`src/rtl/fib_sched_pkg.sv`:
```
// Shared types and default sizing for the Fibonacci job scheduler.
package fib_sched_pkg;

  typedef enum logic [2:0] {
    IDLE,
    ISSUE,
    WAIT_CLR,
    WAIT_DONE,
    RESPOND
  } state_t;

  localparam int DEF_NUM_REQ        = 4;
  localparam int DEF_INPUT_WIDTH    = 6;
  localparam int DEF_OUTPUT_WIDTH   = 32;
  localparam int DEF_TIMEOUT_CYCLES = 1024;

endpackage

```
`src/rtl/fib_sched_rr_arbiter.sv`:
```
// Round-robin arbiter: first requester found scanning upward from pointer, wrapping.
module rr_arbiter
  import fib_sched_pkg::*;
#(
  parameter int NUM_REQ  = DEF_NUM_REQ,
  parameter int ID_WIDTH = (NUM_REQ > 1) ? $clog2(NUM_REQ) : 1
) (
  input  logic [NUM_REQ-1:0]  req,
  input  logic [ID_WIDTH-1:0] pointer,
  output logic [NUM_REQ-1:0]  grant
);

  logic [ID_WIDTH-1:0] idx;
  logic                found;

  always_comb begin
    grant = '0;
    found = 1'b0;
    idx   = '0;
    for (int i = 0; i < NUM_REQ; i++) begin
      idx = ID_WIDTH'((int'(pointer) + i) % NUM_REQ);
      if (!found && req[idx]) begin
        grant[idx] = 1'b1;
        found      = 1'b1;
      end
    end
  end

endmodule

```
`src/rtl/fib_sched.sv`:
```
// Shares one external Fibonacci datapath between NUM_REQ requesters, one job at a time,
// with round-robin arbitration and a per-job timeout.
module fib_sched
  import fib_sched_pkg::*;
#(
  parameter int NUM_REQ        = DEF_NUM_REQ,
  parameter int INPUT_WIDTH    = DEF_INPUT_WIDTH,
  parameter int OUTPUT_WIDTH   = DEF_OUTPUT_WIDTH,
  parameter int TIMEOUT_CYCLES = DEF_TIMEOUT_CYCLES,
  localparam int ID_WIDTH      = (NUM_REQ > 1) ? $clog2(NUM_REQ) : 1
) (
  input  logic                                  clk,
  input  logic                                  rst_n,
  input  logic [NUM_REQ-1:0]                    req_valid,
  input  logic [NUM_REQ-1:0][INPUT_WIDTH-1:0]   req_n,
  output logic [NUM_REQ-1:0]                    req_ready,
  output logic                                  rsp_valid,
  input  logic                                  rsp_ready,
  output logic [ID_WIDTH-1:0]                   rsp_id,
  output logic [OUTPUT_WIDTH-1:0]               rsp_result,
  output logic                                  rsp_overflow,
  output logic                                  rsp_timeout,
  output logic                                  fib_go,
  output logic [INPUT_WIDTH-1:0]                fib_n,
  input  logic [OUTPUT_WIDTH-1:0]               fib_result,
  input  logic                                  fib_overflow,
  input  logic                                  fib_done
);

  localparam int CNT_WIDTH = $clog2(TIMEOUT_CYCLES + 1);
  localparam logic [CNT_WIDTH-1:0] TIMEOUT_LAST = CNT_WIDTH'(TIMEOUT_CYCLES - 1);
  localparam logic [ID_WIDTH-1:0]  LAST_ID      = ID_WIDTH'(NUM_REQ - 1);

  state_t               state;
  logic [ID_WIDTH-1:0]  pointer;
  logic [ID_WIDTH-1:0]  win_id;
  logic [ID_WIDTH-1:0]  next_pointer;
  logic [CNT_WIDTH-1:0] tcount;
  logic [CNT_WIDTH-1:0] tcount_inc;
  logic [NUM_REQ-1:0]   grant;
  logic                 timeout_hit;

  rr_arbiter #(
    .NUM_REQ (NUM_REQ),
    .ID_WIDTH(ID_WIDTH)
  ) u_arb (
    .req    (req_valid),
    .pointer(pointer),
    .grant  (grant)
  );

  always_comb begin
    win_id = '0;
    for (int i = 0; i < NUM_REQ; i++) begin
      if (grant[i]) win_id = ID_WIDTH'(i);
    end
  end

  assign next_pointer = (win_id == LAST_ID) ? '0 : win_id + 1'b1;
  assign tcount_inc   = tcount + 1'b1;
  // The timeout fires on the edge where the counter reaches its last value.
  assign timeout_hit  = (tcount_inc == TIMEOUT_LAST);

  // IDLE takes two cycles per grant: one to register the one-hot req_ready and latch
  // the job, one with req_ready visible so the handshake completes while still idle.
  always_ff @(posedge clk or negedge rst_n) begin
    if (!rst_n) begin
      state        <= IDLE;
      pointer      <= '0;
      tcount       <= '0;
      req_ready    <= '0;
      rsp_valid    <= 1'b0;
      rsp_id       <= '0;
      rsp_result   <= '0;
      rsp_overflow <= 1'b0;
      rsp_timeout  <= 1'b0;
      fib_go       <= 1'b0;
      fib_n        <= '0;
    end else begin
      case (state)
        IDLE: begin
          if (|req_ready) begin
            req_ready <= '0;
            fib_go    <= 1'b1;
            tcount    <= '0;
            state     <= ISSUE;
          end else if (|req_valid) begin
            req_ready <= grant;
            rsp_id    <= win_id;
            fib_n     <= req_n[win_id];
            pointer   <= next_pointer;
          end
        end
        ISSUE: begin
          fib_go <= 1'b0;
          tcount <= '0;
          state  <= WAIT_CLR;
        end
        WAIT_CLR: begin
          tcount <= tcount_inc;
          if (timeout_hit) begin
            rsp_result   <= '0;
            rsp_overflow <= 1'b0;
            rsp_timeout  <= 1'b1;
            rsp_valid    <= 1'b1;
            state        <= RESPOND;
          end else if (!fib_done) begin
            state <= WAIT_DONE;
          end
        end
        WAIT_DONE: begin
          tcount <= tcount_inc;
          if (fib_done) begin
            rsp_result   <= fib_result;
            rsp_overflow <= fib_overflow;
            rsp_timeout  <= 1'b0;
            rsp_valid    <= 1'b1;
            state        <= RESPOND;
          end else if (timeout_hit) begin
            rsp_result   <= '0;
            rsp_overflow <= 1'b0;
            rsp_timeout  <= 1'b1;
            rsp_valid    <= 1'b1;
            state        <= RESPOND;
          end
        end
        RESPOND: begin
          if (rsp_ready) begin
            rsp_valid <= 1'b0;
            state     <= IDLE;
          end
        end
        default: state <= IDLE;
      endcase
    end
  end

endmodule
```
`config.mk`:
```
export PLATFORM = asap7
export DESIGN_NAME = fib_sched
export DESIGN_NICKNAME = d
export VERILOG_FILES = /design/src/rtl/fib_sched_pkg.sv /design/src/rtl/fib_sched_rr_arbiter.sv /design/src/rtl/fib_sched.sv
export SDC_FILE = /design/constraint.sdc
export NUM_CORES = 1
export LEC_CHECK = 0
export BUFFER_PORTS_ARGS = -buffer_cell BUFx4_ASAP7_75t_R
export CAP_MARGIN = 20
export CORE_AREA = 1 1 10.9 11.1
export CORNER = BC
export CTS_CLUSTER_SIZE = 20
export DETAILED_ROUTE_END_ITERATION = 16
export DIE_AREA = 0 0 11.9 12.1
export GPL_TIMING_DRIVEN = 0
export PLACE_DENSITY = 0.78
export SLEW_MARGIN = 20
export SYNTH_ARGS = -nofsm -noshare
export SYNTH_HDL_FRONTEND = slang
export SYNTH_SLANG_ARGS = --single-unit
```
`constraint.sdc`:
```
# times in ps, capacitances in fF
create_clock -name clk -period 742 [get_ports clk]
set_clock_uncertainty 15 [all_clocks]
set_input_delay 222.6 -clock clk [delete_from_list [all_inputs] [get_ports clk]]
set_output_delay 222.6 -clock clk [all_outputs]
set_load 5 [all_outputs]
```
# == Yosys cells after proc, flatten, opt, wreduce, memory -nomap -nowiden ==
# Cells that the tools add are included.
# word_totals
register_bits,64
output_inout_bits,48
# classes
add_sub_neg,5
magnitude_cmp,9
n_eq_ne,10
n_mux,55
bitwise_logic,4
n_reduce_logical,25
# ops
operator,count
32-bit two-way mux,2
32-bit case mux with 2 select lines,1
11-bit case mux with 3 select lines,1
4-bit two-way mux,6
1-bit two-way mux,20
3-bit two-way mux,6
"2-bit by 3-bit less-than comparator with 1-bit output, second input constant",5
3-bit case mux with 5 select lines,1
6-bit binary-select mux with 2-bit select,1
4-bit OR,3
"11-bit by 1-bit adder with 11-bit output, second input constant",1
"11-bit by 10-bit == test with 1-bit output, second input constant",1
11-bit two-way mux,1
1-bit binary-select mux with 2-bit select,4
1-bit demux with 2-bit select,4
"2-bit by 1-bit >= comparator with 1-bit output, second input constant",4
2-bit AND reduction,4
4-bit OR reduction,2
1-bit logical AND,7
"3-bit by 2-bit == test with 1-bit output, second input constant",2
2-bit two-way mux,3
6-bit two-way mux,1
"3-bit inequality test, second input constant",2
1-bit case mux with 2 select lines,3
other kinds (15),23

# == Logic depth before layout (Yosys ltp) ==
# Gate-level depths: netlist of run 1.
# depth
word_depth,17
ltp_mapped,8
depth_no_buf,6

# == Modules after synthesis ==
# Synthesis of run 1 repeated with hierarchy kept, for this count alone.
# unflattened
cells_unflattened,309
area_unflattened_um2,47.706
# by_module_without_submodules
mod,instances,cells_each,area_each_um2
fib_sched,1,289,45.460
rr_arbiter,1,20,2.245

# == Worst setup path before layout of run 1 ==
# No wires, ideal clock.
# synth_path
path_type,in2reg
start,input port req_valid[2]
end,register fib_n[1]
setup_time_ps,14.9
t_arrival_ps,367.1
setup_slack_ps,345.0
stages,7
path_buffers,2
path_cell_list,BUFx2 > OAI21x1 > OA211x2 > BUFx2 > AOI21x1 > OR2x2 > OA222x2
# synth_via
elab_chain_len,17
elab_cells_between_ends,31
classes_between,mux: 20; bitwise: 3; reduce/logical: 8
# synth_rtl
element,line,rtl
from (decl),fib_sched.sv:14,"input logic [NUM_REQ-1:0] req_valid,"
1-bit binary-select mux with 2-bit select,fib_sched_rr_arbiter.sv:22,if (!found && req[idx]) begin
1-bit two-way mux (implied by the code),fib_sched_rr_arbiter.sv:22,
1-bit two-way mux,fib_sched_rr_arbiter.sv:22,
1-bit logical NOT,fib_sched_rr_arbiter.sv:22,
1-bit logical AND,fib_sched_rr_arbiter.sv:22,
1-bit two-way mux,fib_sched_rr_arbiter.sv:22,
1-bit logical NOT,fib_sched_rr_arbiter.sv:22,
1-bit logical AND,fib_sched_rr_arbiter.sv:22,
1-bit two-way mux,fib_sched_rr_arbiter.sv:22,
1-bit logical NOT,fib_sched_rr_arbiter.sv:22,
1-bit logical AND,fib_sched_rr_arbiter.sv:22,
4-bit two-way mux,fib_sched_rr_arbiter.sv:22,
1-bit two-way mux,fib_sched.sv:55,if (grant[i]) win_id = ID_WIDTH'(i);
2-bit two-way mux (2 in a row),fib_sched.sv:55,
6-bit binary-select mux with 2-bit select,fib_sched.sv:90,fib_n <= req_n[win_id];
6-bit two-way mux (implied by the code),fib_sched.sv:90,
to (signal assigned),fib_sched.sv:90,
to (decl),fib_sched.sv:24,"output logic [INPUT_WIDTH-1:0] fib_n,"
# Parallel ways exist; a longest one is shown, timed or not. The select of a mux whose other input is x is not followed.
# A chain may end at the register's enable or synchronous reset.

# == Worst setup path in the final report of run 1 ==
# layout_path
start,register req_ready[1]
end,output port req_ready[1]
# layout_rtl
element,line,rtl
from (decl),fib_sched.sv:16,"output logic [NUM_REQ-1:0] req_ready,"
from (signal assigned),fib_sched.sv:88,req_ready <= grant;
# No word-level cell between the ends.

==> qor.yml, run 1 <==
clock_tree:
  path_clk_slew_ps: 24
  cts_buffers: 9
  cts_root_buffer: "BUFx2"
  cts_buffer_depth: 2
  htree_levels: 3
  hold_buffers: 0
  tritoncts: "built"
  cts_resized: 0
  postCtsSetupBuffers: 0
  clk_latency_ps: 45
  cts_num_sinks: 64
floorplanning:
  core_sq_um: 98.2
  die_h_um: 12.1
  io_pins: 113
  die_w_um: 11.9
  design.die.area_sq_um: 144
  start_util_pct: 48.9
  rows: 37
detailed_routing:
  drtAntennaViolNets: 0
  wl_um: 1000
  first_iter_violations: 113
  avgRoutedWirePerCell_um: 1.73
  routed_via_density: 6.22
  first_pass_iters: 2
  vias: 3611
  route.detailed.drc: 0
synth:
  synth_cell_type_count: 31
  syn-cell-area_sq_um: 48.0
  synth_top_area_share_pct: 50.6
  yosys-top-cells-area: "DFFASRHQNx1, AO22x2, INVx1"
  synth_cells: 319
  ys_seq_area_share_pct: 50.6
  ys_ff_latch: 64
  yosysTopAreaCell: "DFFASRHQNx1"
  synth-warning-count: 1
  syn_avg_cell_area_sq_um: 0.150
worst_setup_path:
  criticalPathCategory: "reg2out"
  timing.critical_path.buf_inv: 2
  path_delay_family: "flip-flops"
  endpoint_kind: "output port"
  crit_path_start_kind: "flip-flop"
  reg2reg_slack_ps: 481
  cp_slowest_cell: "DFFASRHQNx1"
  arrival_ps: 130
  cp_slowest_stage_delay_ps: 53
  path_cells: "INVx1 > BUFx4"
  crit_fanout: 3
  worstPathRequired_ps: 504
sta:
  period_share_pct: 49.6
  timing.final.ws_setup_ps: 374
  max_slew_margin_pct: 54.1
  tightest_slew_ps: 147
  max_freq_mhz: 2720
  hold_viol_final: 0
  slew_viol_final: 0
  fin_crit_ps: 368
  rsz0062_at_grt: "no"
  tns_ps: 0
  setup_viol: 0
layout:
  final_common_cell: "BUFx4"
  area_delta_synth_final_pct: 36.7
  mostFrequentLayoutCells: "BUFx4, DFFASRHQNx1, TIEHIx1"
  diodes: 0
  drive_above_1_share_pct: 43.8
  fillers: 559
  nets: 568
global_routing:
  grt_pass1_wl_um: 1620
  grtUsageTotal_pct: 8.78
  overflow: 0
  grt_pass1_vias: 3468
  grt_start_max_net_pins: 65
flow_run:
  drv_cap: 0
status:
  status: "finished clean"
worst_hold_path:
  hold_class: "reg2reg"
placement:
  dp_hpwl_um: 779
  dp_slack_ps: 334
  gp_congestion: 0.517
  portBuffers: 110
power_and_ir_drop:
  cellPowerDensity_nw_per_um2: 11500
  leakage_nw: 31.4
  max-vdd-ir-drop_v: 0.00381
==> routing by layer <==
layer	GRT usage [%]	routed length (um)
M7	0	0
M6	0	0
M4	3.10	116
M5	4.26	55
M3	16.0	451
M2	20.4	381
==> synth_stat cells <==
library cell / instances
TIEHIx1: 1
AO21x1: 26
INVx1: 60
OR2x2: 7
NOR2x1: 10
AND3x1: 6
AO21x2: 1
OA221x2: 3
OAI21x1: 13
OA21x2: 22
OR5x2: 1
AND4x2: 1
OR4x1: 4
OR3x1: 11
AOI21x1: 6
DFFASRHQNx1: 64
AO32x1: 2
NOR3x1: 1
AND4x1: 2
BUFx2: 15
OAI22x1: 3
BUFx6f: 4
OA222x2: 2
OA211x2: 1
NAND2x1: 8
AO22x2: 29
AND2x2: 8
XNOR2x2: 1
OR2x4: 1
OA22x2: 1
AO22x1: 5
==> worst reg2reg max path, stage by stage (launching register included) <==
cell         delay [ps]
DFFASRHQNx1          57
OR4x1                36
OR4x1                28
OR5x2                48
AO21x2               31
BUFx6f               20
AO22x2               21
==> power by group <==
| group | internal (W) | leakage (nW) | total (W) | switching, W |
|---|---|---|---|---|
| clock network | 0.0000403 | 1.07 | 0.0000860 | 0.0000458 |
| registers | 0.000199 | 7.20 | 0.000227 | 0.0000278 |
| logic | 0.000210 | 23.1 | 0.000442 | 0.000232 |
==> through the flow <==
step           cell area (sq um)  utilization (%)  hold slack, ps  std cells  power, W
6_report                    65.6             66.8            25.5        581  0.000755
3_3_place_gp                64.1             65.3            24.4        566  0.000670
3_5_place_dp                64.1             65.3            24.8        566  0.000675
2_1_floorplan               50.7                -            23.0        382  0.000553
4_1_cts                     65.6             66.8            25.2        581  0.000758
5_1_grt                     65.6             66.8            27.5        581  0.000781
==> cell families after synthesis <==
family | synth area share (%)
other | 0.0912
xor gates and xnor gates | 0.334
DFF | 50.6
buffers and inverters | 8.96
AOI/OAI and AO/OA | 28.6
and+or+nand+nor | 11.5
==> final timing paths <==
path,end,cells past startpoint,startpoint
worst min register to register,rsp_id[0],1,rsp_id[0]
worst max-delay path,req_ready[1],2,req_ready[1]
worst min-delay path,rsp_id[0],1,rsp_id[0]
min in group asynchronous,rsp_result[11],1,rst_n
max in group asynchronous,tcount[6],1,rst_n
worst max register to register,rsp_result[16],6,tcount[4]
==> final cells by class <==
class | instances | area (sq um) | area share, %
flip-flops and latches | 64 | 24.3 | 37.0
well taps | 74 | 2.16 | 3.29
inverters | 60 | 2.62 | 4.00
tie cells | 64 | 2.80 | 4.27
clock buffers | 13 | 1.31 | 2.00
clock inverters | 2 | 0.146 | 0.222
plain buffers | 19 | 1.68 | 2.56
repair buffers | 110 | 11.2 | 17.1
multi-input cells | 175 | 19.4 | 29.5
==> registers in the layout, indices dropped and copies added (netlist names) <==
register / flops
req_ready: 4
rsp_valid: 1
rsp_id: 2
tcount: 11
state: 3
rsp_timeout: 1
fib_go: 1
pointer: 2
fib_n: 6
rsp_result: 32
rsp_overflow: 1
Note: power is estimated with default switching activity, not from simulation.
==> run 2, diff against run 1 <==
--- a/config.mk
+++ b/config.mk
@@ -7,11 +7,11 @@
 export LEC_CHECK = 0
 export BUFFER_PORTS_ARGS = -buffer_cell BUFx4_ASAP7_75t_R
 export CAP_MARGIN = 20
-export CORE_AREA = 1 1 10.9 11.1
+export CORE_AREA = 1 1 11.1 11.3
 export CORNER = BC
 export CTS_CLUSTER_SIZE = 20
 export DETAILED_ROUTE_END_ITERATION = 16
-export DIE_AREA = 0 0 11.9 12.1
+export DIE_AREA = 0 0 12.1 12.3
 export GPL_TIMING_DRIVEN = 0
 export PLACE_DENSITY = 0.78
 export SLEW_MARGIN = 20
==> constraint.sdc (replaced) <==
# times in ps, capacitances in fF
create_clock -name clk -period 330 [get_ports clk]
set_clock_uncertainty 15 [all_clocks]
set_input_delay 99 -clock clk [delete_from_list [all_inputs] [get_ports clk]]
set_output_delay 99 -clock clk [all_outputs]
set_load 5 [all_outputs]
==> qor.yml, run 2 (synthesis gave the netlist of run 1 again) <==
worst_setup_path:
  arrival_ps: 288
  crit_fanout: 10
  endpoint_kind: "flip-flop"
  crit_path_start_kind: "flip-flop"
  criticalPathCategory: "reg2reg"
  worstPathRequired_ps: 356
  r2r_start: "tcount[4]"
  reg2reg_depth: 6
  r2r-end: "rsp_result[17]"
  reg2reg_slack_ps: 68
worst_hold_path:
  hold_class: "reg2reg"
  worstHoldPathCells: 1
  worstHoldStart: "rsp_id[0]"
  hold_path_end: "rsp_id[0]"
power_and_ir_drop:
  max-vdd-ir-drop_v: 0.00899
  finalPower_w: 0.00170
  cellPowerDensity_nw_per_um2: 25900
  leakage_nw: 31.4
detailed_routing:
  first_pass_iters: 3
  route.detailed.drc: 0
  wl_um: 1010
  vias: 3598
  routed_via_density: 6.18
  drtAntennaViolNets: 0
  first_iter_violations: 98
  avgRoutedWirePerCell_um: 1.74
layout:
  multiInputGateArea_sq_um: 19.4
  area_delta_synth_final_pct: 36.9
  drive_above_1_share_pct: 43.9
  register_area_sq_um: 24.3
  final_common_cell: "BUFx4"
  final_cells: 582
  nets: 568
  mostFrequentLayoutCells: "BUFx4, DFFASRHQNx1, TIEHIx1"
  diodes: 0
  largest-register: "rsp_result"
  final_util_pct: 65.4
  fillers: 539
  largest_register_ffs: 32
  reg_top3: "rsp_result (32), tcount (11), fib_n (6)"
floorplanning:
  rows: 37
  die_h_um: 12.3
  start_util_pct: 47.8
  io_pins: 113
  die_w_um: 12.1
  core_sq_um: 100
  design.die.area_sq_um: 149
sta:
  max_freq_mhz: 3810
  tightest_slew_ps: 129
  slew_viol_final: 0
  rsz0062_at_grt: "no"
  hold_viol_final: 0
  fin_crit_ps: 262
  max_slew_margin_pct: 59.6
  tns_ps: 0
  period_share_pct: 79.4
  setup_viol: 0
clock_tree:
  cts_root_buffer: "BUFx2"
  cts_num_sinks: 64
  tritoncts: "built"
  clk_latency_ps: 46
  path_clk_slew_ps: 25
  postCtsSetupBuffers: 0
  cts_buffers: 9
  hold_buffers: 0
  cts_resized: 0
  htree_levels: 3
  cts_buffer_depth: 2
status:
  status: "finished clean"
global_routing:
  overflow: 0
  grt_pass1_vias: 3488
  grt_pass1_wl_um: 1640
  grt-busiest-layer: "M2"
  grt.m3_usage_pct: 15.9
  m2_usage_pct: 20.0
  grtUsageTotal_pct: 8.58
  gr-usage-m4_pct: 3.56
  grt_start_max_net_pins: 65
placement:
  dp_hpwl_um: 793
  dp.cells: 566
  gp_congestion: 0.518
  portBuffers: 110
flow_run:
  drv_cap: 0
==> run 2: cell count changes in the layout (fill, tap and decap cells not counted) <==
cell,before,now
INVx4,0,1
BUFx2,25,24
INVx3,2,3
==> run 2: worst max path at each step <==
stage                                 to  slack (ps)  depth (start not counted)    startpoint
after floorplan                 fib_n[1]          57                          7  req_valid[2]
after global placement          fib_n[1]          45                          8  req_valid[0]
after detailed placement        fib_n[1]          45                          8  req_valid[0]
after CTS                 rsp_result[17]          70                          6     tcount[4]
after global routing            state[2]          62                          6     tcount[4]
final                     rsp_result[17]          68                          6     tcount[4]
==> run 2: final cells by class <==
cell class	instances	area share, %
Tap cell	74	3.29
Timing Repair Buffer	110	17.1
Clock buffer	12	1.89
Inverter	60	4.00
Clock inverter	4	0.466
Sequential cell	64	36.9
Buffer	19	2.55
Multi-Input combinational cell	175	29.5
Tie cell	64	4.26
==> run 2: stage by stage <==
step | setup slack [ps] | instance area [sq um] | hold slack (ps)
2_1_floorplan | 56.6 | 50.7 | 23.0
3_3_place_gp | 44.8 | 64.1 | 24.5
3_5_place_dp | 44.7 | 64.1 | 24.8
4_1_cts | 70.0 | 65.7 | 25.3
5_1_grt | 62.2 | 65.7 | 26.6
6_report | 67.9 | 65.7 | 25.8
==> run 2: metal layers <==
metal  share of wire (%)  wire [um]
M2                    38        388
M3                    44        449
M4                    12        121
M5                   5.3         54
M6                     0          0
M7                     0          0
==> run 2: worst max-delay path, cell delays in order (launching register included) <==
cell and delay (ps):
DFFASRHQNx1 57, OR4x1 36, OR4x1 28, OR5x2 48, AO21x2 30, BUFx6f 19
AO22x2 20
==> run 2: where the power goes <==
group          switching, W  leakage (nW)  internal [W]  total (W)
combinational      0.000524          23.1      0.000473   0.000997
sequential        0.0000624          7.20      0.000447   0.000509
clock              0.000107          1.14     0.0000903   0.000197
total              0.000693          31.4       0.00101    0.00170
==> run 3, diff against run 2 <==
--- a/config.mk
+++ b/config.mk
@@ -7,11 +7,11 @@
 export LEC_CHECK = 0
 export BUFFER_PORTS_ARGS = -buffer_cell BUFx4_ASAP7_75t_R
 export CAP_MARGIN = 20
-export CORE_AREA = 1 1 11.1 11.3
+export CORE_AREA = 1 1 10.9 11.1
 export CORNER = BC
 export CTS_CLUSTER_SIZE = 20
 export DETAILED_ROUTE_END_ITERATION = 16
-export DIE_AREA = 0 0 12.1 12.3
+export DIE_AREA = 0 0 11.9 12.1
 export GPL_TIMING_DRIVEN = 0
 export PLACE_DENSITY = 0.78
 export SLEW_MARGIN = 20
==> constraint.sdc (replaced) <==
# times in ps, capacitances in fF
create_clock -name clk -period 250 [get_ports clk]
set_clock_uncertainty 15 [all_clocks]
set_input_delay 75 -clock clk [delete_from_list [all_inputs] [get_ports clk]]
set_output_delay 75 -clock clk [all_outputs]
set_load 5 [all_outputs]
==> qor.yml, run 3 (synthesis gave the netlist of run 1 again) <==
flow_run:
  drv_cap: 0
layout:
  final_util_pct: 67.5
  nets: 575
  diodes: 0
  reg_top3: "rsp_result (32), tcount (11), fib_n (6)"
  drive_above_1_share_pct: 44.7
  final_common_cell: "BUFx4"
  area_delta_synth_final_pct: 38.1
  largest_register_ffs: 32
  largest-register: "rsp_result"
  mostFrequentLayoutCells: "BUFx4, DFFASRHQNx1, TIEHIx1"
sta:
  max_slew_margin_pct: 55.3
  rsz0062_at_grt: "no"
  fin_crit_ps: 242
  period_share_pct: 96.9
  slew_viol_final: 0
  max_freq_mhz: 4130
  tightest_slew_ps: 143
  hold_viol_final: 0
  tns_ps: 0
  setup_viol: 0
power_and_ir_drop:
  intPower_w: 0.00135
  swShare_pct: 40.4
  cellPowerDensity_nw_per_um2: 34100
  leakage_nw: 32.3
  p_sw_w: 0.000912
  max-vdd-ir-drop_v: 0.0113
  p_clk_share_pct: 11.3
  pwr-share-seq_pct: 29.5
  p_comb_share_pct: 59.2
floorplanning:
  core_sq_um: 98.2
  design.die.area_sq_um: 144
  io_pins: 113
  die_w_um: 11.9
  start_util_pct: 48.9
  die_h_um: 12.1
  rows: 37
global_routing:
  grt_pass1_wl_um: 1620
  grt_start_max_net_pins: 65
  overflow: 0
  grtUsageTotal_pct: 8.79
  grt_pass1_vias: 3487
worst_setup_path:
  timing.critical_path.buf_inv: 1
  crit_path_start_kind: "flip-flop"
  cp_slowest_stage_delay_ps: 46
  cp_slowest_cell: "DFFASRHQNx1"
  path_delay_family: "simple AND/OR/NAND/NOR gates"
  path_cells: "OR4x1 > OR4x1 > OR5x2 > AO21x2 > BUFx6f > AO22x2"
  arrival_ps: 269
  criticalPathCategory: "reg2reg"
  endpoint_kind: "flip-flop"
  crit_fanout: 10
  path_common_cell: "OR4x1"
  worstPathRequired_ps: 276
clock_tree:
  cts_root_buffer: "BUFx2"
  hold_buffers: 0
  tritoncts: "built"
  clk_latency_ps: 45
  path_clk_slew_ps: 24
  cts_buffers: 9
  cts_num_sinks: 64
  htree_levels: 3
  cts_buffer_depth: 2
detailed_routing:
  first_pass_iters: 3
  routed_via_density: 6.20
  vias: 3645
  drtAntennaViolNets: 0
  m2_length_um: 378
  wl_um: 1010
  route.detailed.drc: 0
  first_iter_violations: 107
  avgRoutedWirePerCell_um: 1.72
  dr_wl_m3_um: 459
  m4_length_um: 118
status:
  status: "finished clean"
placement:
  portBuffers: 110
  dp_hpwl_um: 779
  gp_congestion: 0.517
worst_hold_path:
  hold_class: "in2async"
==> run 3: changes by cell type in the layout (fill, tap and decap cells not counted), sizes merged <==
cell / before / now
BUF: 141 / 149
INV: 64 / 62
==> run 3: through the flow <==
step	instance area, sq um	hold WS, ps	std cells	power (W)	worst slack, ps
floorplan	50.7	23.0	382	0.00164	0.606
global placement	64.1	24.4	566	0.00199	-10.2
detailed placement	64.1	24.8	566	0.00200	-10.5
CTS	65.8	25.2	584	0.00226	3.31
global route	66.3	24.1	588	0.00233	2.14
finish	66.3	24.9	588	0.00226	7.65
==> run 3: area by class of cell <==
class	instances	area (sq um)
fill	557	31.9
sequential	64	24.3
multi-input combinational	175	19.4
timing repair buffer	117	11.8
tie	64	2.80
inverter	60	2.62
tap	74	2.16
buffer	19	1.68
clock buffer	13	1.31
clock inverter	2	0.146
==> run 3: metal layers <==
metal	up-vias	global-route usage (%)	part of all wire, %
M7	-	0	0
M6	0	0	0
M5	0	4.26	5.4
M4	60	3.10	12
M3	227	16.0	45
M2	1957	20.4	37
M1	1401	-	-
==> run 3: final timing paths <==
check,startpoint,end,slack (ps),depth (start not counted)
min,rst_n,rsp_result[11],25,1
max,tcount[5],rsp_result[16],8,6
max reg2reg,tcount[5],rsp_result[16],8,6
min reg2reg,rsp_id[0],rsp_id[0],26,1
max in group asynchronous,rst_n,tcount[1],154,1
min in group clk,rsp_id[0],rsp_id[0],26,1
==> run 3: timing repair <==
| action | CTS | global route |
|---|---|---|
| resized for setup | 0 | 1 |
| pin swaps | 0 | 2 |
| setup buffers | 3 | 4 |
| endpoints found under the setup margin | 30 | 26 |
==> run 3: power groups by stage <==
stage               sequential, W  clock [W]  combinational (W)
floorplan                0.000673          0           0.000968
global placement         0.000682          0            0.00131
detailed placement       0.000684          0            0.00132
CTS                      0.000665   0.000256            0.00134
global route             0.000672   0.000269            0.00139
finish                   0.000665   0.000255            0.00134
